Note: the PDK is modified. The flow below ran on IHP SG13G2 with a modified .lib file, in which the cells' delays, pin capacitances and power were randomly rescaled. The results are therefore not those of the original IHP SG13G2. The other PDK files (.lef, .gds, wire RC) are unchanged.

`config.mk`:
```
export PLATFORM = ihp-sg13g2
export DESIGN_NAME = quad_decoder
export DESIGN_NICKNAME = d
export VERILOG_FILES = /design/src/rtl/quad_pkg.sv /design/src/rtl/quad_filter.sv /design/src/rtl/quad_decoder.sv
export SDC_FILE = /design/constraint.sdc
export NUM_CORES = 1
export LEC_CHECK = 0
export ABC_CLOCK_PERIOD_IN_PS = 3800
export BUFFER_PORTS_ARGS = -buffer_cell sg13g2_buf_2
export CAP_MARGIN = 20
export CORE_ASPECT_RATIO = 1.4
export CORE_UTILIZATION = 60
export DETAILED_ROUTE_END_ITERATION = 6
export HOLD_SLACK_MARGIN = 0.06
export LIB_FILES = /design/modified/sg13g2_stdcell_typ_1p20V_25C.lib
export PLACE_DENSITY = 0.86
export SYNTH_ARGS = -nofsm -noshare
export SYNTH_HDL_FRONTEND = slang
export SYNTH_SLANG_ARGS = --single-unit
```
`constraint.sdc`:
```
create_clock -name clk -period 3.8 [get_ports clk]
set_clock_uncertainty 0.2 [all_clocks]
set_input_delay 0.57 -clock clk [delete_from_list [all_inputs] [get_ports clk]]
set_output_delay 0.57 -clock clk [all_outputs]
set_load 0.01 [all_outputs]
```
`src/rtl/quad_pkg.sv`:
```
`default_nettype none
//==============================================================================
// Package  : quad_pkg
// Desc     : Shared constants, quadrature state encoding and step decoder.
// Revision : 1.0
//==============================================================================
package quad_pkg;

  localparam int ERR_CNT_WIDTH  = 8;
  localparam int FILT_CNT_WIDTH = 4;

  // Encoder state is {A,B}
  localparam logic [1:0] ST_00 = 2'b00;
  localparam logic [1:0] ST_10 = 2'b10;
  localparam logic [1:0] ST_11 = 2'b11;
  localparam logic [1:0] ST_01 = 2'b01;

  typedef enum logic [1:0] {
    STEP_NONE = 2'd0,
    STEP_INC  = 2'd1,
    STEP_DEC  = 2'd2,
    STEP_ILL  = 2'd3
  } step_t;

  function automatic logic [1:0] next_fwd(input logic [1:0] st);
    logic [1:0] nxt;
    nxt = ST_00;
    case (st)
      ST_00:   nxt = ST_10;
      ST_10:   nxt = ST_11;
      ST_11:   nxt = ST_01;
      default: nxt = ST_00;
    endcase
    return nxt;
  endfunction

  function automatic step_t step_decode(input logic [1:0] prev, input logic [1:0] cur);
    step_t step;
    step = STEP_ILL;
    if (cur == prev)
      step = STEP_NONE;
    else if (cur == next_fwd(prev))
      step = STEP_INC;
    else if (prev == next_fwd(cur))
      step = STEP_DEC;
    return step;
  endfunction

endpackage
`default_nettype wire

```
`src/rtl/quad_filter.sv`:
```
`default_nettype none
//==============================================================================
// Module   : quad_filter
// Desc     : 2-flop synchronizer followed by a run-length deglitch filter.
// Revision : 1.0
//==============================================================================
module quad_filter
  import quad_pkg::*;
#(
  parameter int FILTER_LEN = 4
) (
  input  logic clk,
  input  logic reset,
  input  logic raw_in,
  output logic filt_out
);

  localparam logic [FILT_CNT_WIDTH-1:0] c_run_last = FILT_CNT_WIDTH'(FILTER_LEN - 1);
  localparam logic [FILT_CNT_WIDTH-1:0] c_run_one  = FILT_CNT_WIDTH'(1);

  logic [1:0]                r_sync;
  logic [FILT_CNT_WIDTH-1:0] r_run;
  logic                      r_filt;

  // The output only moves after FILTER_LEN consecutive differing samples
  always_ff @(posedge clk or posedge reset) begin
    if (reset) begin
      r_sync <= 2'b00;
      r_run  <= '0;
      r_filt <= 1'b0;
    end else begin
      r_sync <= {r_sync[0], raw_in};
      if (r_sync[1] == r_filt) begin
        r_run <= '0;
      end else if (r_run == c_run_last) begin
        r_filt <= r_sync[1];
        r_run  <= '0;
      end else begin
        r_run <= r_run + c_run_one;
      end
    end
  end

  assign filt_out = r_filt;

endmodule
`default_nettype wire

```
`src/rtl/quad_decoder.sv`:
```
`default_nettype none
//==============================================================================
// Module   : quad_decoder
// Desc     : Quadrature encoder front end: deglitch, Gray decode, signed count,
//            illegal-transition flagging and optional periodic velocity.
// Options  : QUAD_VELOCITY_EN - compiles in the period counter and velocity.
// Revision : 1.0
//==============================================================================
module quad_decoder
  import quad_pkg::*;
#(
  parameter int FILTER_LEN  = 4,
  parameter int COUNT_WIDTH = 16,
  parameter int VEL_PERIOD  = 500_000
) (
  input  logic                     clk,
  input  logic                     reset,
  input  logic                     enc_a,
  input  logic                     enc_b,
  input  logic                     clear,
  output logic [COUNT_WIDTH-1:0]   count,
  output logic [COUNT_WIDTH-1:0]   velocity,
  output logic                     vel_valid,
  output logic                     err,
  output logic [ERR_CNT_WIDTH-1:0] err_cnt
);

  localparam int                       c_prime_w  = 5;
  localparam logic [c_prime_w-1:0]     c_prime_at = c_prime_w'(FILTER_LEN + 2);
  localparam logic [c_prime_w-1:0]     c_prime_1  = c_prime_w'(1);
  localparam logic [COUNT_WIDTH-1:0]   c_cnt_one  = COUNT_WIDTH'(1);
  localparam logic [ERR_CNT_WIDTH-1:0] c_err_one  = ERR_CNT_WIDTH'(1);

  generate
    if (FILTER_LEN < 1 || FILTER_LEN > 15 || VEL_PERIOD < 2) begin : g_param_check
      $error("quad_decoder: FILTER_LEN or VEL_PERIOD out of range");
    end
  endgenerate

  logic [1:0] w_raw;
  logic [1:0] w_cur;

  assign w_raw = {enc_a, enc_b};

  generate
    for (genvar gi = 0; gi < 2; gi++) begin : g_filt
      quad_filter #(
        .FILTER_LEN (FILTER_LEN)
      ) u_filt (
        .clk      (clk),
        .reset    (reset),
        .raw_in   (w_raw[gi]),
        .filt_out (w_cur[gi])
      );
    end
  endgenerate

  logic [c_prime_w-1:0] r_prime_cnt;
  logic                 r_primed;
  logic [1:0]           r_prev;
  step_t                w_step;

  // Prime samples the filter once its reset-time latency has elapsed, so the
  // pin levels present at reset release are never decoded as a step
  always_ff @(posedge clk or posedge reset) begin
    if (reset) begin
      r_prime_cnt <= '0;
      r_primed    <= 1'b0;
      r_prev      <= ST_00;
    end else if (!r_primed) begin
      if (r_prime_cnt == c_prime_at) begin
        r_prev   <= w_cur;
        r_primed <= 1'b1;
      end else begin
        r_prime_cnt <= r_prime_cnt + c_prime_1;
      end
    end else begin
      r_prev <= w_cur;
    end
  end

  assign w_step = r_primed ? step_decode(r_prev, w_cur) : STEP_NONE;

  logic [COUNT_WIDTH-1:0]   r_count;
  logic                     r_err;
  logic [ERR_CNT_WIDTH-1:0] r_err_cnt;

  always_ff @(posedge clk or posedge reset) begin
    if (reset) begin
      r_count   <= '0;
      r_err     <= 1'b0;
      r_err_cnt <= '0;
    end else begin
      r_err <= (w_step == STEP_ILL);
      if (w_step == STEP_ILL && r_err_cnt != '1)
        r_err_cnt <= r_err_cnt + c_err_one;
      // clear overrides any step decoded in the same cycle
      if (clear)
        r_count <= '0;
      else if (w_step == STEP_INC)
        r_count <= r_count + c_cnt_one;
      else if (w_step == STEP_DEC)
        r_count <= r_count - c_cnt_one;
    end
  end

  assign count   = r_count;
  assign err     = r_err;
  assign err_cnt = r_err_cnt;

`ifdef QUAD_VELOCITY_EN
  localparam int                   c_per_w    = $clog2(VEL_PERIOD);
  localparam logic [c_per_w-1:0]   c_per_last = c_per_w'(VEL_PERIOD - 1);
  localparam logic [c_per_w-1:0]   c_per_one  = c_per_w'(1);

  logic [c_per_w-1:0]     r_period;
  logic [COUNT_WIDTH-1:0] r_snapshot;
  logic [COUNT_WIDTH-1:0] r_velocity;
  logic                   r_vel_valid;
  logic                   w_per_tc;

  assign w_per_tc = (r_period == c_per_last);

  // Velocity uses the registered count, so a step decoded at terminal count
  // is attributed to the following period
  always_ff @(posedge clk or posedge reset) begin
    if (reset) begin
      r_period    <= '0;
      r_snapshot  <= '0;
      r_velocity  <= '0;
      r_vel_valid <= 1'b0;
    end else begin
      r_vel_valid <= w_per_tc;
      if (w_per_tc) begin
        r_period   <= '0;
        r_velocity <= r_count - r_snapshot;
      end else begin
        r_period <= r_period + c_per_one;
      end
      if (clear)
        r_snapshot <= '0;
      else if (w_per_tc)
        r_snapshot <= r_count;
    end
  end

  assign velocity  = r_velocity;
  assign vel_valid = r_vel_valid;
`else
  assign velocity  = '0;
  assign vel_valid = 1'b0;
`endif

endmodule
`default_nettype wire

```
`ihp-sg13g2_excerpts/config.mk`:
```
# Excerpt of ihp-sg13g2/config.mk
# The design's config.mk overrides what is set with ?=.
export DONT_USE_CELLS += \
sg13g2_lgcp_1 \
sg13g2_sighold \
sg13g2_slgcp_1 \
sg13g2_dfrbp_2
export MIN_ROUTING_LAYER    ?= Metal2
export MAX_ROUTING_LAYER    ?= Metal5
```
`ihp-sg13g2_excerpts/tech.lef`:
```
# Excerpt of ihp-sg13g2/lef/sg13g2_tech.lef
LAYER Metal1
  TYPE ROUTING ;
  DIRECTION HORIZONTAL ;
  PITCH 0.42 ;
  WIDTH 0.16 ;
END Metal1
LAYER Metal2
  TYPE ROUTING ;
  DIRECTION VERTICAL ;
  PITCH 0.48 ;
  WIDTH 0.20 ;
END Metal2
LAYER Metal3
  TYPE ROUTING ;
  DIRECTION HORIZONTAL ;
  PITCH 0.42 ;
  WIDTH 0.20 ;
END Metal3
LAYER Metal4
  TYPE ROUTING ;
  DIRECTION VERTICAL ;
  PITCH 0.48 ;
  WIDTH 0.20 ;
END Metal4
LAYER Metal5
  TYPE ROUTING ;
  DIRECTION HORIZONTAL ;
  PITCH 0.42 ;
  WIDTH 0.20 ;
END Metal5
# Excerpt of ihp-sg13g2/lef/sg13g2_stdcell.lef
SITE CoreSite
  CLASS CORE ;
  SIZE 0.48 BY 3.78 ;
END CoreSite
```
`ihp-sg13g2_excerpts/setRC.tcl`:
```
# Excerpt of ihp-sg13g2/setRC.tcl
# kohm/um and pF/um, for estimates until the routed wires are extracted.
set_layer_rc -layer Metal2 -resistance 2.53519E-03 -capacitance 1.69121E-04
set_layer_rc -layer Metal3 -resistance 1.54329E-03 -capacitance 1.82832E-04
set_layer_rc -layer Metal4 -resistance 6.31424E-04 -capacitance 1.66454E-04
set_layer_rc -layer Metal5 -resistance 6.84051E-04 -capacitance 8.57431E-05
set_wire_rc -signal -resistance 2.07259E-03 -capacitance 1.73072E-04
set_wire_rc -clock -resistance 2.48603E-03 -capacitance 1.44812E-04
```
`ihp-sg13g2_excerpts/modified/cells.lib`:
```
/* modified .lib (not the original values) */
/* Excerpt of the modified library that the flow read. Cells: for some kinds of gate, the type with
   the most total area after synthesis (run 1). It also covers part of the worst setup path after
   layout (run 1). Delay tables are given for some arcs of that path, cut to the rows and columns
   near its slews and loads. Of an arc's conditions, only those that set its delay on the path are
   kept. Further tables are examples, with their first few index points only. Other cells,
   attributes and tables are omitted. */
/* /design/modified/sg13g2_stdcell_typ_1p20V_25C.lib (modified) */
library (sg13g2_stdcell_typ_1p20V_25C) {
  delay_model : table_lookup;
  capacitive_load_unit (1,pf);
  leakage_power_unit : "1pW";
  time_unit : "1ns";
  voltage_unit : "1V";
  nom_voltage : 1.2;
  power_lut_template (POWER_7x7ds1) {
    variable_1 : input_transition_time;
    variable_2 : total_output_net_capacitance;
  }
  lu_table_template (TIMING_DELAY_7x7ds1) {
    variable_1 : input_net_transition;
    variable_2 : total_output_net_capacitance;
  }
  power_lut_template (passive_POWER_7x1ds1) {
    variable_1 : input_transition_time;
  }
  cell (sg13g2_a21oi_1) {
    area : 9.072;
    cell_leakage_power : 75.5548;
    pin (Y) {
      direction : "output";
      function : "!((A1*A2)+B1)";
      max_capacitance : 0.3;
      timing () {
        related_pin : "A1";
        timing_sense : negative_unate;
        timing_type : combinational;
        cell_rise (TIMING_DELAY_7x7ds1) {
          index_1 ("0.0186, 0.0966, 0.174");
          index_2 ("0.001, 0.0234, 0.039");
          values ( \
            "0.0272079, 0.103648, 0.155867", \
            "0.0421357, 0.122474, 0.174939", \
            "0.0503072, 0.138302, 0.191435" \
          );
        }
      }
    }
    pin (A1) {
      direction : "input";
      capacitance : 0.00277281;
    }
    pin (A2) {
      direction : "input";
      capacitance : 0.00280553;
    }
    pin (B1) {
      direction : "input";
      capacitance : 0.00264803;
    }
  }
  cell (sg13g2_and2_1) {
    area : 9.072;
    cell_leakage_power : 81.1899;
    pin (X) {
      direction : "output";
      function : "(A*B)";
      max_capacitance : 0.3;
      timing () {
        related_pin : "A";
        timing_sense : positive_unate;
        timing_type : combinational;
        cell_rise (TIMING_DELAY_7x7ds1) {
          index_1 ("0.0186, 0.0966, 0.174");
          index_2 ("0.001, 0.0234, 0.039");
          values ( \
            "0.0556899, 0.113469, 0.150179", \
            "0.0827292, 0.141326, 0.177972", \
            "0.100473, 0.159764, 0.1966" \
          );
        }
      }
    }
    pin (A) {
      direction : "input";
      capacitance : 0.00269511;
    }
    pin (B) {
      direction : "input";
      capacitance : 0.00268829;
    }
  }
  cell (sg13g2_buf_1) {
    area : 7.2576;
    cell_leakage_power : 68.3965;
    pin (X) {
      direction : "output";
      function : "A";
      max_capacitance : 0.3;
      timing () {
        related_pin : "A";
        timing_sense : positive_unate;
        timing_type : combinational;
        cell_rise (TIMING_DELAY_7x7ds1) {
          index_1 ("0.0186, 0.0966, 0.174");
          index_2 ("0.001, 0.0234");
          values ( \
            "0.0303175, 0.0703421", \
            "0.0506143, 0.0910291", \
            "0.0633107, 0.104175" \
          );
        }
      }
    }
    pin (A) {
      direction : "input";
      capacitance : 0.00239919;
    }
  }
  cell (sg13g2_dfrbpq_1) {
    area : 48.9888;
    cell_leakage_power : 581.988;
    pin (Q) {
      direction : "output";
      function : "IQ";
      max_capacitance : 0.3;
      timing () {
        related_pin : "CLK";
        timing_sense : non_unate;
        timing_type : rising_edge;
        cell_fall (TIMING_DELAY_7x7ds1) {
          index_1 ("0.0186, 0.0966");
          index_2 ("0.0234, 0.039");
          values ( \
            "0.192389, 0.224233", \
            "0.227105, 0.259075" \
          );
        }
      }
    }
    pin (CLK) {
      direction : "input";
      capacitance : 0.00279738;
      internal_power () {
        rise_power (passive_POWER_7x1ds1) {
          index_1 ("0.0186, 0.0966");
          values ( \
            "0.0117096, 0.0113001" \
          );
        }
      }
    }
    pin (D) {
      direction : "input";
      capacitance : 0.00143382;
    }
    pin (RESET_B) {
      direction : "input";
      capacitance : 0.00513753;
    }
    ff (IQ,IQN) {
      clear : "RESET_B'";
      clocked_on : "CLK";
      next_state : "D";
    }
  }
  cell (sg13g2_inv_1) {
    area : 5.4432;
    cell_leakage_power : 35.2818;
    pin (Y) {
      direction : "output";
      function : "!(A)";
      max_capacitance : 0.3;
      timing () {
        related_pin : "A";
        timing_sense : negative_unate;
        timing_type : combinational;
        cell_rise (TIMING_DELAY_7x7ds1) {
          index_1 ("0.0186, 0.0966, 0.174");
          index_2 ("0.001, 0.0234, 0.039");
          values ( \
            "0.0166574, 0.0687665, 0.103791", \
            "0.0322651, 0.103177, 0.139597", \
            "0.040062, 0.130434, 0.171102" \
          );
        }
      }
    }
    pin (A) {
      direction : "input";
      capacitance : 0.00249468;
    }
  }
  cell (sg13g2_mux2_1) {
    area : 18.144;
    cell_leakage_power : 184.754;
    pin (X) {
      direction : "output";
      function : "(!S*A0)+(S*A1)";
      max_capacitance : 0.3;
      timing () {
        related_pin : "S";
        timing_sense : negative_unate;
        timing_type : combinational;
        when : "(A0 * !A1)";
        cell_fall (TIMING_DELAY_7x7ds1) {
          index_1 ("0.0186, 0.0966, 0.174");
          index_2 ("0.001, 0.0234, 0.039");
          values ( \
            "0.128905, 0.190356, 0.223954", \
            "0.159953, 0.221337, 0.255049", \
            "0.179737, 0.241012, 0.274862" \
          );
        }
      }
      internal_power () {
        related_pin : "S";
        rise_power (POWER_7x7ds1) {
          index_1 ("0.0186, 0.0966");
          index_2 ("0.001, 0.0234");
          values ( \
            "0.00599067, 0.00624186", \
            "0.00593038, 0.00616884" \
          );
        }
      }
    }
    pin (A0) {
      direction : "input";
      capacitance : 0.00272494;
    }
    pin (A1) {
      direction : "input";
      capacitance : 0.00282692;
    }
    pin (S) {
      direction : "input";
      capacitance : 0.0049493;
    }
  }
  cell (sg13g2_nand3_1) {
    area : 9.072;
    cell_leakage_power : 64.5168;
    pin (Y) {
      direction : "output";
      function : "!(A*B*C)";
      max_capacitance : 0.3;
    }
    pin (A) {
      direction : "input";
      capacitance : 0.00276458;
    }
    pin (B) {
      direction : "input";
      capacitance : 0.00288911;
    }
    pin (C) {
      direction : "input";
      capacitance : 0.00286;
    }
  }
  cell (sg13g2_nand4_1) {
    area : 10.8864;
    pin (Y) {
      direction : "output";
      function : "!(A*B*C*D)";
      max_capacitance : 0.3;
      timing () {
        related_pin : "A";
        timing_sense : negative_unate;
        timing_type : combinational;
        cell_fall (TIMING_DELAY_7x7ds1) {
          index_1 ("0.174, 0.3294, 0.6408");
          index_2 ("0.001, 0.0234");
          values ( \
            "0.0793283, 0.236141", \
            "0.0998907, 0.283003", \
            "0.130017, 0.357525" \
          );
        }
      }
    }
    pin (A) {
      direction : "input";
      capacitance : 0.00275619;
    }
    pin (B) {
      direction : "input";
      capacitance : 0.00288993;
    }
    pin (C) {
      direction : "input";
      capacitance : 0.00290791;
    }
    pin (D) {
      direction : "input";
      capacitance : 0.00287937;
    }
  }
  cell (sg13g2_nor2_1) {
    area : 7.2576;
    cell_leakage_power : 72.9727;
    pin (Y) {
      direction : "output";
      function : "!(A+B)";
      max_capacitance : 0.3;
      internal_power () {
        related_pin : "B";
        rise_power (POWER_7x7ds1) {
          index_1 ("0.0186, 0.0966, 0.174");
          index_2 ("0.001, 0.0234");
          values ( \
            "0.00236173, 0.00280347", \
            "0.00227354, 0.00253567", \
            "0.00243646, 0.00251228" \
          );
        }
      }
    }
    pin (A) {
      direction : "input";
      capacitance : 0.00246295;
    }
    pin (B) {
      direction : "input";
      capacitance : 0.00236444;
    }
  }
  cell (sg13g2_nor4_2) {
    area : 21.7728;
    pin (Y) {
      direction : "output";
      function : "!(A+B+C+D)";
      max_capacitance : 0.6;
      timing () {
        related_pin : "D";
        timing_sense : negative_unate;
        timing_type : combinational;
        cell_rise (TIMING_DELAY_7x7ds1) {
          index_1 ("0.0186, 0.0966, 0.174");
          index_2 ("0.001, 0.0468, 0.078");
          values ( \
            "0.0541713, 0.295725, 0.456424", \
            "0.0752874, 0.318012, 0.479332", \
            "0.0908367, 0.341767, 0.50293" \
          );
        }
      }
    }
    pin (A) {
      direction : "input";
      capacitance : 0.00466469;
    }
    pin (B) {
      direction : "input";
      capacitance : 0.0046309;
    }
    pin (C) {
      direction : "input";
      capacitance : 0.00459437;
    }
    pin (D) {
      direction : "input";
      capacitance : 0.00448252;
    }
  }
  cell (sg13g2_o21ai_1) {
    area : 9.072;
    cell_leakage_power : 83.5824;
    pin (Y) {
      direction : "output";
      function : "!((A1+A2)*B1)";
      max_capacitance : 0.3;
      timing () {
        related_pin : "A1";
        timing_sense : negative_unate;
        timing_type : combinational;
        cell_rise (TIMING_DELAY_7x7ds1) {
          index_1 ("0.0186, 0.0966, 0.174");
          index_2 ("0.001, 0.0234, 0.039");
          values ( \
            "0.043447, 0.145358, 0.21514", \
            "0.0619764, 0.166421, 0.236387", \
            "0.0740246, 0.184447, 0.254669" \
          );
        }
      }
    }
    pin (A1) {
      direction : "input";
      capacitance : 0.00266352;
    }
    pin (A2) {
      direction : "input";
      capacitance : 0.00263907;
    }
    pin (B1) {
      direction : "input";
      capacitance : 0.00253561;
    }
  }
  cell (sg13g2_or3_2) {
    area : 14.5152;
    cell_leakage_power : 124.381;
    pin (X) {
      direction : "output";
      function : "(A+B+C)";
      max_capacitance : 0.6;
    }
    pin (A) {
      direction : "input";
      capacitance : 0.0028184;
    }
    pin (B) {
      direction : "input";
      capacitance : 0.00274848;
    }
    pin (C) {
      direction : "input";
      capacitance : 0.00261241;
    }
  }
  cell (sg13g2_or4_1) {
    area : 14.5152;
    pin (X) {
      direction : "output";
      function : "(A+B+C+D)";
      max_capacitance : 0.3;
      timing () {
        related_pin : "C";
        timing_sense : positive_unate;
        timing_type : combinational;
        cell_fall (TIMING_DELAY_7x7ds1) {
          index_1 ("0.0966, 0.174");
          index_2 ("0.001, 0.0234");
          values ( \
            "0.163085, 0.237272", \
            "0.181246, 0.256159" \
          );
        }
      }
    }
    pin (A) {
      direction : "input";
      capacitance : 0.00282076;
    }
    pin (B) {
      direction : "input";
      capacitance : 0.00272189;
    }
    pin (C) {
      direction : "input";
      capacitance : 0.00268619;
    }
    pin (D) {
      direction : "input";
      capacitance : 0.0025967;
    }
  }
  cell (sg13g2_tielo) {
    area : 7.2576;
    cell_leakage_power : 57.848;
    pin (L_LO) {
      direction : "output";
      function : "0";
    }
  }
  cell (sg13g2_xnor2_1) {
    area : 14.5152;
    cell_leakage_power : 237.616;
    pin (Y) {
      direction : "output";
      function : "!(A^B)";
      max_capacitance : 0.3;
      timing () {
        related_pin : "A";
        timing_sense : non_unate;
        timing_type : combinational;
        cell_rise (TIMING_DELAY_7x7ds1) {
          index_1 ("0.0186, 0.0966");
          index_2 ("0.001, 0.0234, 0.039");
          values ( \
            "0.0304618, 0.104392, 0.154754", \
            "0.0458852, 0.122406, 0.172972" \
          );
        }
      }
    }
    pin (A) {
      direction : "input";
      capacitance : 0.00460987;
    }
    pin (B) {
      direction : "input";
      capacitance : 0.00417241;
    }
  }
}
```
Results with the modified .lib:
Word level (Yosys, flattened, before mapping)
Index checks and enable logic that the tools add are counted.
- bits in registers: 47
- output and inout bits: 42
- word-level logic and storage cells: 66
- $add $sub $neg: 6
- equal/unequal tests: 16
- mux-type cells: 20
- bitwise gates (word level): 4
- reduce and logical (&&, ||, !) cells: 8
- operators with widths (operator ; number):
    two-way mux 16 bit ; 3
    adder 16 x 1 -> 16 bit, second input constant ; 1
    two-way mux 2 bit ; 8
    two-way mux 4 bit ; 4
    subtractor 16 x 1 -> 16 bit, second input constant ; 1
    == test 2 bit, second input constant ; 6
    one-hot mux 2 bit (3 select lines) ; 2
    adder 4 x 1 -> 4 bit, second input constant ; 2
    adder 8 x 1 -> 8 bit, second input constant ; 1
    == test 4 x 2 -> 1 bit, second input constant ; 2
    inequality test 8 bit, second input constant ; 1
    == test 2 bit ; 3
    AND reduction 2 bit ; 3
    adder 5 x 1 -> 5 bit, second input constant ; 1
    == test 5 x 3 -> 1 bit, second input constant ; 1
    zero test 2 bit ; 2
    inverter 1 bit ; 4
    two-way mux 1 bit ; 3
    nonzero test 3 bit ; 1
    == test 1 bit ; 2
    == test 2 x 1 -> 1 bit, second input constant ; 1
    nonzero test 2 bit ; 1
    logical AND 1 bit ; 1

Depth between registers and ports, before layout
Gate-level depths: netlist (run 1).
- depth after elaboration: 15
- gate-level depth with buffers: 7
- mapped depth without buffers: 5

Hierarchy
Synthesis (run 1) repeated with hierarchy kept, for this count alone.
- cell total of the unflattened synthesis: 253
- area total of the unflattened synthesis: 4419.8 µm²
- modules (own cells, without submodules) (module ; instances ; cells an instance ; area each (µm²) ; seq. area each (µm²)):
    quad_decoder ; 1 ; 209 ; 3418.2 ; 1616.6
    quad_filter ; 2 ; 22 ; 500.8 ; 342.9

Least setup slack after synthesis (run 1)
No wires, ideal clock.
- path kind: flip-flop to flip-flop
- start: register r_count[2] (netlist: count[2])
- end: register r_count[15] (netlist: count[15])
- arrival: 900 ps
- data required time: 3489 ps
- slack: 2589 ps
- stages on the path, launching flop included: 6
- path through: dfrbpq_1 > or4_1 > nor4_2 > nand4_1 > o21ai_1 > mux2_1
- cells in the longest elaborated chain, start to end: 4
- ends and longest elaborated chain (element ; RTL line ; source):
    start, declared ; quad_decoder.sv:84 ; logic [COUNT_WIDTH-1:0] r_count;
    start signal, assigned ; quad_decoder.sv:101 ; r_count <= r_count + c_cnt_one;
    start signal, assigned ; quad_decoder.sv:103 ; r_count <= r_count - c_cnt_one;
    subtractor 16 x 1 -> 16 bit ; quad_decoder.sv:103 ;
    two-way mux 16 bit ; quad_decoder.sv:102 ; else if (w_step == STEP_DEC)
    two-way mux 16 bit (*) ; quad_decoder.sv:100 ; else if (w_step == STEP_INC)
    two-way mux 16 bit (*) ; quad_decoder.sv:98 ; if (clear)
Every way passes the cells marked *; elsewhere a longest branch is shown, timed or not. The select of a mux whose other input is x is not followed.
A chain may end at the register's enable or synchronous reset.

Worst setup path in the final report (run 1)
- start: register r_count[1] (netlist: count[1])
- end: register r_count[15] (netlist: count[15])
Same word-level chain as after synthesis.

The excerpt's cells in the synthesized netlist (run 1)
- cells by type (cell ; number ; area of all instances (µm²)):
    dfrbpq_1 ; 47 ; 2302.5
    mux2_1 ; 17 ; 308.4
    nor2_1 ; 32 ; 232.2
    xnor2_1 ; 13 ; 188.7
    buf_1 ; 25 ; 181.4
    a21oi_1 ; 17 ; 154.2
    nand3_1 ; 15 ; 136.1
    nand4_1 ; 10 ; 108.9
    o21ai_1 ; 4 ; 36.3
    inv_1 ; 6 ; 32.7
    or3_2 ; 2 ; 29.0
    or4_1 ; 2 ; 29.0
    nor4_2 ; 1 ; 21.8
    and2_1 ; 2 ; 18.1
    tielo ; 1 ; 7.3
    other types (12) ; 63 ; 649.6
    all cells ; 257 ; 4436.2

Slew, load and delay along the final worst setup path (run 1)
Loads are pin plus wire capacitance. Wire resistance can move a delay away from a plain table lookup.
- path kind: flip-flop to flip-flop
- clock arrival at the launching flip-flop: 0.1306 ns
- arc by arc (cell ; arc ; edge in and out ; wire delay to the input (ns) ; input slew (ns) ; fanout ; load capacitance (pF) ; cell delay (ns) ; arrival at the output (ns)):
    dfrbpq_1 ; CLK -> Q ; rise -> fall ; 0.0000 ; 0.0260 ; 8 ; 0.0338 ; 0.2166 ; 0.3472
    or4_1 ; C -> X ; fall -> fall ; 0.0005 ; 0.1003 ; 2 ; 0.0103 ; 0.1946 ; 0.5423
    nor4_2 ; D -> Y ; fall -> rise ; 0.0002 ; 0.0543 ; 7 ; 0.0304 ; 0.2191 ; 0.7616
    nand4_1 ; A -> Y ; rise -> fall ; 0.0007 ; 0.2635 ; 2 ; 0.0083 ; 0.1474 ; 0.9096
    o21ai_1 ; A1 -> Y ; fall -> rise ; 0.0001 ; 0.1214 ; 1 ; 0.0076 ; 0.0972 ; 1.0069
    mux2_1 ; S -> X ; rise -> fall ; 0.0001 ; 0.0739 ; 1 ; 0.0033 ; 0.1572 ; 1.1642
- arrival: 1.1642 ns
- data required time: 3.6231 ns
- slack: 2.4588 ns

Results with the modified .lib:
==> results.toml, run 1 <==
[timing]
fmax_ghz = 0.746
setup-tns-final_ns = 0
setup_viol = 0
period_minus_slack_ns = 1.34
final_hold_viol_count = 0
slew_headroom_pct = 88.3
tightestPinTransition_ns = 0.293
slew_viol_final = 0
fin_ws_ns = 2.46
drv_fanout = 0
fin_crit_sh_pct = 35.3
grt_setup_unrepaired = "false"

[floorplan]
die_x_um = 108
fp.coreArea_um2 = 7080
die_y_um = 137
start_util_pct = 62.7
dieArea_um2 = 14700
taps = 0
core.rowCount = 26
ios = 47

[power_and_ir_drop]
ir_worst_vdd_mv = 4.12
power_density_nw_per_um2 = 348
p_total_w = 0.00179
p_leak_nw = 142

[setup_path]
crit_chain = "or4_1 > nor4_2 > nand4_1 > o21ai_1 > mux2_1"
worst-setup-path-type = "reg -> reg"
cp_num_buf_inv = 0
cp-end-kind = "register"
slowest_delay_ns = 0.22
slowest_stage = "dfrbpq_1"
cpLargestDelayFamily = "simple AND/OR/NAND/NOR gates"
cp-start-kind = "register"
arrival_ns = 1.16
required_ns = 3.62
cp_max_fo = 8

[synth]
synth_area_um2 = 4440
seq_area_frac_synth_pct = 51.9
synth_area_leaders = "dfrbpq_1 52%, mux2_1 7.0%, nor2_1 5.2%"
netlist_instances = 257
synth_top_area_share_pct = 51.9
ys_ff_latch = 47
synth.distinct_cells = 27
ys_warn_count = 1
ys.flop_type = "dfrbpq_1"
avgSynthCellArea_um2 = 17.3
yosys.area.top_type = "dfrbpq_1"

[layout]
nFillCells = 323
syn_to_final_growth_pct = 16.0
nNetsFinal = 327
drive_gt1_share_pct = 13.4
antennaDiodeCount = 0

[route]
wl_metal3_um = 2660
wl_metal4_um = 238
drtIter0Drc = 127
wl_metal2_um = 4090
viasPerCell = 5.81
wirelength_um = 7000
drc = 0
ant_nets = 0
dr_total_vias = 1864
first_pass_iters = 4
wire_per_inst_um = 21.8

[grt]
grt_pass1_vias = 1894
track_usage_pct = 7.12
grt-ovfl-total = 0
grt_pass1_wl_um = 11500
antenna_found_initial = 0
grt_max_degree = 9

[placed_design]
port_buffers = 29
gp_congestion = 0.474
dp_hpwl_um = 5280
place_ws_ns = 2.43

[outcome]
status = "completed"

[clock_network]
clk_path_buf_depth = 2
htree_num_levels = 3
cts_root_buf = "buf_4"
cts_setup_buffers = 0
clock-sinks = 47
cts_tree = "done"
clk_pin_slew_worst_paths_ns = 0.03
cts_resized = 0
numCtsBuffers = 9
clkLatencyLatePin_ns = 0.13

[min_path]
hold_path_class = "reg -> reg"

[flow_run]
max_cap_violations = 0
-- metrics by stage --
stage	hold WS (ns)	utilization [%]	cells	area, um2
after global routing	0.0705	72.7	321	5150
after detailed placement	-0.0309	67.5	297	4780
after floorplan	-0.0314	-	273	4550
after CTS	0.0611	72.7	321	5150
final	0.0613	72.7	321	5150
after global placement	-0.0284	67.5	297	4780
-- synthesized netlist by cell type, types with 3 or more instances --
library cell,count
a21oi_1,17
buf_1,25
dfrbpq_1,47
inv_1,6
mux2_1,17
nand2_1,16
nand3_1,15
nand3b_1,4
nand4_1,10
nor2_1,32
nor2b_1,12
nor3_1,7
nor4_1,4
o21ai_1,4
or2_1,3
xnor2_1,13
xor2_1,11
-- cell type report --
type | count | area [um2] | area share [%]
timing repair buffer | 63 | 637 | 12.4
sequential | 47 | 2300 | 44.7
tie | 17 | 123 | 2.40
inverter | 6 | 32.7 | 0.634
clock buffer | 10 | 140 | 2.71
multi-input combinational | 178 | 1910 | 37.2
-- routing by layer --
| metal | vias up | part of all wire [%] | GRT usage (%) |
|---|---|---|---|
| Metal4 | 0 | 3.4 | 0.131 |
| Metal1 | 1009 | - | - |
| Metal3 | 40 | 38 | 9.99 |
| Metal5 | - | 0 | 0 |
| Metal2 | 815 | 59 | 19.4 |
-- power by group --
part | switching (W) | internal [W]
Clock | 0.0000993 | 0.0000638
Combinational | 0.000350 | 0.000286
Sequential | 0.0000871 | 0.000907
Total | 0.000536 | 0.00126
-- cell families after synthesis --
logic type	Yosys count	synth area share [%]
flops	47	51.9
buf+inv	31	4.83
mux	18	7.40
compound gates	22	4.58
other cells	1	0.164
xor+xnor	24	7.85
simple gates	114	23.3
-- cell usage in the layout (no fill, tap or decap), drive strengths merged --
cell / count
buf: 59
nand3b: 4
a21o: 1
nand4: 10
dlygate4sd3: 14
o21ai: 4
a21oi: 17
or3: 4
tielo: 17
xnor2: 13
inv: 6
nor2b: 12
nand2: 16
and3: 1
xor2: 11
and2: 2
mux2: 18
or2: 3
nor3: 7
nor4: 5
dfrbpq: 47
nor2: 32
or4: 2
nand2b: 1
nand3: 15
-- flip-flops by register name, indices dropped and copies added (netlist names) --
signal,count
g_filt.u_filt.r_sync,4
r_primed,1
err_cnt,8
count,16
err,1
g_filt.u_filt.r_run,8
r_prime_cnt,5
g_filt.u_filt.filt_out,2
r_prev,2
-- worst paths after layout --
kind | startpoint | endpoint | slack (ns) | cells after the start
setup / recovery | count[1]$_DFFE_PP0P_ | count[15]$_DFFE_PP0P_ | 2.46 | 5
hold / removal | r_prime_cnt[3]$_DFFE_PP0P_ | r_prime_cnt[4]$_DFFE_PP0P_ | 0.06 | 2
setup reg to reg | count[1]$_DFFE_PP0P_ | count[15]$_DFFE_PP0P_ | 2.46 | 5
hold reg to reg | r_prime_cnt[3]$_DFFE_PP0P_ | r_prime_cnt[4]$_DFFE_PP0P_ | 0.06 | 2
max in group asynchronous | reset | count[2]$_DFFE_PP0P_ | 2.57 | 5
min in group asynchronous | reset | g_filt[0].u_filt.r_sync[0]$_DFF_PP0_ | 0.43 | 2
-- timing repair --
| item | in CTS | in global routing |
|---|---|---|
| endpoints found under the setup margin | 0 | 0 |
| hold buffers | 14 | 0 |
| endpoints found under the hold margin | 14 | 0 |
-- tightest hold or removal path: cells and delay by family, from the launching register on --
| family | cells | cell delay, ns |
|---|---|---|
| flip-flops | 1 | 0.17 |
| AND/OR/NAND/NOR | 1 | 0.03 |
| XOR/XNOR | 1 | 0.03 |
Note: power is estimated with default switching activity, not from simulation.
==> inputs of run 2 (changes only) <==
- ABC_AREA: not set -> 1
- ABC_CLOCK_PERIOD_IN_PS: 3800 -> 1200
- CORE_UTILIZATION: 60 -> 51
- PLACE_DENSITY: 0.86 -> 0.77
- clock period: 3.8 -> 1.2 ns (I/O delays scaled with it)
Results with the modified .lib:
==> run 2 against run 1 <==
- the run now ends with negative setup slack unresolved
- synthesized cell count rose by 21%
- worst setup slack worse by 2.8 ns
- first-iteration DRC count decreased by 22%
- largest cell class unchanged
- core utilization decreased by 2.9 points
- synthesized area grew 4.8%
- critical path depth increased by 16
- cell count rose by 43%
- worst hold slack worse by 0.0030 ns
- critical endpoint unchanged
- non-clock buffer count grew 76
- fmax down 12%
- cell area is 19% higher
==> results.toml, run 2 <==
[placed_design]
port_buffers = 29
dp_hpwl_um = 5960
placed_area_um2 = 5310
gp_congestion = 0.519
place_ws_ns = -0.253

[timing]
tightestPinTransition_ns = 0.144
drv_fanout = 0
final_hold_viol_count = 0
period_minus_slack_ns = 1.53
grt_setup_unrepaired = "true"
fin_crit_sh_pct = 127
slew_headroom_pct = 94.3
setup_viol = 12
fin_ws_ns = -0.326
slew_viol_final = 0
fmax_ghz = 0.655

[route]
drc = 0
wire_per_inst_um = 19.8
viasPerCell = 5.23
wirelength_um = 9100
drtIter0Drc = 99
dr_total_vias = 2400
first_pass_iters = 4
ant_nets = 0

[setup_path]
slowest_stage = "dfrbpq_2"
slowest_delay_ns = 0.18
cp-start-kind = "register"
crit_chain = "xnor2_1 > nor2_2 > nand2_2 > xnor2_1 > buf_1 > o21ai_1 > a21oi_2 > nand2_2 > nand3_1 > a21oi_2 > nand2_2 > a21oi_2 > a21oi_2 > a21oi_2 > nand3_1 > a21oi_2 > a21oi_2 > inv_2 > nand2_2 > a21oi_2 > inv_2"
required_ns = 1.04
arrival_ns = 1.37
cp_max_fo = 3
cpMostUsedCell = "a21oi_2"
cp-end-kind = "register"
worst-setup-path-type = "reg -> reg"

[synth]
ys_ff_latch = 47
synth_area_leaders = "dfrbpq_1 50%, xnor2_1 6.9%, inv_1 6.8%"
ys.flop_type = "dfrbpq_1"
yosys.area.top_type = "dfrbpq_1"
avgSynthCellArea_um2 = 15.0
netlist_instances = 310
synth_top_area_share_pct = 49.5
ys_warn_count = 1
synth.distinct_cells = 27
synth_common_cells = "58 x inv_1, 47 x dfrbpq_1, 29 x nor2_1, 25 x nand2_1, 23 x a21oi_1"
seq_area_frac_synth_pct = 49.5
synth_area_um2 = 4650
synth_most_common_cell = "inv_1"

[layout]
nFillCells = 393
antennaDiodeCount = 0
stdcell_area_um2 = 6140
drive_gt1_share_pct = 19.2
mostFrequentLayoutCell = "buf_1"
most-common-layout-cells = "90 x buf_1, 52 x inv_1, 45 x dfrbpq_1"
largest_reg_flops = 16
nNetsFinal = 460
syn_to_final_growth_pct = 32.0
final_core_util_pct = 69.8

[floorplan]
taps = 0
fp.coreArea_um2 = 8790
start_util_pct = 52.9
die_y_um = 148
core.rowCount = 29
die_x_um = 116
dieArea_um2 = 17100
ios = 47

[clock_network]
clk_path_buf_depth = 2
numCtsBuffers = 9
clk_pin_slew_worst_paths_ns = 0.03
clkLatencyLatePin_ns = 0.14
clock-sinks = 47
cts_root_buf = "buf_4"
cts_tree = "done"
htree_num_levels = 3

[grt]
grt_pass1_wl_um = 14800
grt_max_degree = 9
grt_pass1_vias = 2409
use_metal2_pct = 21.8
metal3_usage_pct = 10.1
antenna_found_initial = 0
grt-ovfl-total = 0
track_usage_pct = 7.71
use_metal4_pct = 0.820
busiest_layer = "Metal2"

[min_path]
hold_path_class = "reg -> reg"

[flow_run]
max_cap_violations = 0

[outcome]
status = "complete, but fails checks"
failed_checks = "negative setup slack"
[run 2: cell type report]
type                       instances  area, um2  area share, %
tie                               17        123           2.01
timing repair buffer             139       1270           20.7
multi-input combinational        182       1930           31.4
inverter                          59        334           5.44
clock buffer                      15        176           2.87
sequential                        47       2310           37.6
[run 2: what timing repair did]
action,in CTS,in global routing
setup endpoints to repair,10,15
resized for setup,9,20
endpoints found under the hold margin,21,0
setup buffers,37,16
hold buffers,17,0
pin swaps,12,20
[run 2: cells by family (layout without fill, tap and decap cells)]
logic type	after synthesis	after routing	synth area share, %
and+or+nand+nor	96	96	17.1
buffers and inverters	80	213	10.6
AOI/OAI and AO/OA	51	51	11.4
DFF	47	47	49.5
xor gates and xnor gates	31	31	9.68
muxes	4	4	1.56
other	1	17	0.156
[run 2: path summary, 6_finish.rpt]
path / cells after the start / slack, ns / end / start
min in group asynchronous: 3 / 0.28 / err_cnt[2]$_DFFE_PP0P_ / reset
min reg2reg: 2 / 0.06 / count[14]$_DFFE_PP0P_ / count[14]$_DFFE_PP0P_
max reg2reg: 21 / -0.33 / count[15]$_DFFE_PP0P_ / g_filt[1].u_filt.filt_out$_DFFE_PP0P_
max in group asynchronous: 5 / 0.27 / count[7]$_DFFE_PP0P_ / reset
min: 2 / 0.06 / count[14]$_DFFE_PP0P_ / count[14]$_DFFE_PP0P_
max: 21 / -0.33 / count[15]$_DFFE_PP0P_ / g_filt[1].u_filt.filt_out$_DFFE_PP0P_
[run 2: metrics by stage]
step | cells | hold WS [ns] | TNS, ns
after floorplan | 326 | -0.0314 | -1.21
after global placement | 392 | -0.0306 | -0.963
after detailed placement | 392 | -0.0273 | -1.40
after CTS | 455 | 0.0622 | -2.09
after global routing | 459 | 0.0735 | -3.75
final | 459 | 0.0584 | -2.67
[run 2: worst max-delay path, delay by kind of cell, from the launching register on]
family / cells / cell delay, ns
AO/OA/AOI/OAI: 9 / 0.44
XOR/XNOR: 2 / 0.12
buffers and inverters: 3 / 0.08
AND/OR/NAND/NOR: 7 / 0.39
flip-flops: 1 / 0.18
[run 2: routing by layer]
layer	wire, um	vias to the layer above
Metal1	-	1267
Metal2	5090	1033
Metal3	3300	100
Metal4	708	0
Metal5	0	-
Power of run 2 is not shown: default switching activity piles up to over one toggle a cycle in this logic, so the estimate is an artifact.
==> inputs of run 3 (changes only) <==
- CTS_BUF_LIST: not set -> sg13g2_buf_16
Results with the modified .lib:
==> run 3 against run 2 <==
- the flow still finishes with violations (negative setup slack)
- cell count rose by 0.22%
- core utilization rose by 3.7 points
- global-route usage rose by 0.74 points
- non-clock buffer count rose by 1
- worst hold slack got worse by 0.0036 ns
- worst setup slack got worse by 0.029 ns
- first-iteration DRC count rose by 63%
- sequential cell count did not move
- wire length rose by 9.2%
- critical path depth rose by 1
- critical endpoint unchanged
- highest routed layer is now Metal5
==> results.toml, run 3 (synthesis results as in run 2) <==
[outcome]
status = "complete, but fails checks"
failed_checks = "negative setup slack"

[layout]
syn_to_final_growth_pct = 39.1
mostFrequentLayoutCell = "buf_1"
nNetsFinal = 461
most-common-layout-cells = "77 x buf_1, 54 x inv_1, 43 x dfrbpq_1"
antennaDiodeCount = 0
drive_gt1_share_pct = 24.1
largest_reg_flops = 16
final_core_util_pct = 73.6

[setup_path]
worst-setup-path-type = "reg -> reg"
cpMostUsedCell = "a21oi_2"
arrival_ns = 1.35
cp-start-kind = "register"
cp-end-kind = "register"
crit_chain = "xnor2_1 > nor2_2 > buf_1 > buf_2 > nand3_1 > a21oi_1 > o21ai_1 > a21oi_2 > nand2_2 > nand3_1 > a21oi_2 > nand2_2 > a21oi_2 > a21oi_2 > a21oi_2 > nand3_1 > a21oi_2 > a21oi_2 > inv_2 > nand2_2 > a21oi_2 > inv_2"
required_ns = 1.00
cp_max_fo = 3
slowest_delay_ns = 0.18
slowest_stage = "dfrbpq_2"

[timing]
slew_viol_final = 0
fin_crit_sh_pct = 130
final_hold_viol_count = 0
drv_fanout = 0
setup_viol = 13
fin_ws_ns = -0.355
setup-tns-final_ns = -2.77
fin_hold_ws_ns = 0.0547
period_minus_slack_ns = 1.55
grt_setup_unrepaired = "true"
tightestPinTransition_ns = 0.144
slew_headroom_pct = 94.3
fmax_ghz = 0.643

[route]
wirelength_um = 9940
ant_nets = 0
dr_total_vias = 2481
viasPerCell = 5.39
wire_per_inst_um = 21.6
drtIter0Drc = 161
first_pass_iters = 4
drc = 0

[floorplan]
core.rowCount = 29
fp.coreArea_um2 = 8790
die_y_um = 148
ios = 47
start_util_pct = 52.9
taps = 0
die_x_um = 116
dieArea_um2 = 17100

[grt]
grt_pass1_vias = 2514
antenna_found_initial = 0
grt_max_degree = 9
track_usage_pct = 8.45
grt_pass1_wl_um = 16200
grt-ovfl-total = 0

[placed_design]
gp_congestion = 0.519
dp_hpwl_um = 5960
port_buffers = 29

[clock_network]
htree_num_levels = 3
clock-sinks = 47
cts_tree = "done"
clkLatencyLatePin_ns = 0.10
clk_pin_slew_worst_paths_ns = 0.01
clk_path_buf_depth = 2
numCtsBuffers = 9
cts_root_buf = "buf_16"

[min_path]
hold_path_class = "reg -> reg"

[flow_run]
max_cap_violations = 0
run 3: cell count changes in the layout (fill, tap and decap cells not counted), moves of 3 or more:
cell	delta
buf_1	-13
buf_16	+9
buf_2	+8
buf_4	-7
inv_4	+3
nor2_1	-4
nor2_2	+4
run 3: routing by layer:
layer	wire length, um	global-route usage (%)
Metal4	872	1.16
Metal2	5600	24.9
Metal3	3460	10.1
Metal5	9	0
run 3: through the flow:
| stage | std cells | setup slack (ns) | area [um2] |
|---|---|---|---|
| 3_5_place_dp | 392 | -0.253 | 5310 |
| 2_1_floorplan | 326 | -0.256 | 4770 |
| 6_report | 460 | -0.355 | 6460 |
| 5_1_grt | 460 | -0.461 | 6460 |
| 4_1_cts | 471 | -0.240 | 6480 |
| 3_3_place_gp | 392 | -0.214 | 5310 |
run 3: area by class of cell:
cell class,count,area (um2)
fillers,353,2320
clock inverters,6,32.7
tie cells,17,123
repair buffers,140,1280
multi-input cells,182,1960
inverters,59,352
clock buffers,9,408
flip-flops and latches,47,2310
run 3: worst paths after layout:
| check | startpoint | to | slack, ns | cells after the start |
|---|---|---|---|---|
| max | g_filt[1].u_filt.filt_out$_DFFE_PP0P_ | count[15]$_DFFE_PP0P_ | -0.35 | 22 |
| max in group asynchronous | reset | count[8]$_DFFE_PP0P_ | 0.45 | 4 |
| min in group asynchronous | reset | err_cnt[2]$_DFFE_PP0P_ | 0.10 | 2 |
| max reg2reg | g_filt[1].u_filt.filt_out$_DFFE_PP0P_ | count[15]$_DFFE_PP0P_ | -0.35 | 22 |
| min reg2reg | count[14]$_DFFE_PP0P_ | count[14]$_DFFE_PP0P_ | 0.05 | 2 |
| min | count[14]$_DFFE_PP0P_ | count[14]$_DFFE_PP0P_ | 0.05 | 2 |
run 3: critical path: cells and delay by family (launching register included):
| kind | cells | cell delay, ns |
|---|---|---|
| AOI/OAI and AO/OA | 10 | 0.52 |
| buffers and inverters | 4 | 0.13 |
| xor gates and xnor gates | 1 | 0.06 |
| and+or+nand+nor | 7 | 0.37 |
| DFF | 1 | 0.18 |
run 3: timing repair:
item | in CTS | in global routing
endpoints found under the setup margin | 10 | 25
pin swaps | 21 | 22
hold buffers | 16 | 0
setup buffers | 55 | 13
resized for setup | 32 | 24
hold endpoints to repair | 16 | 0
Power of run 3 is left out for the same reason.
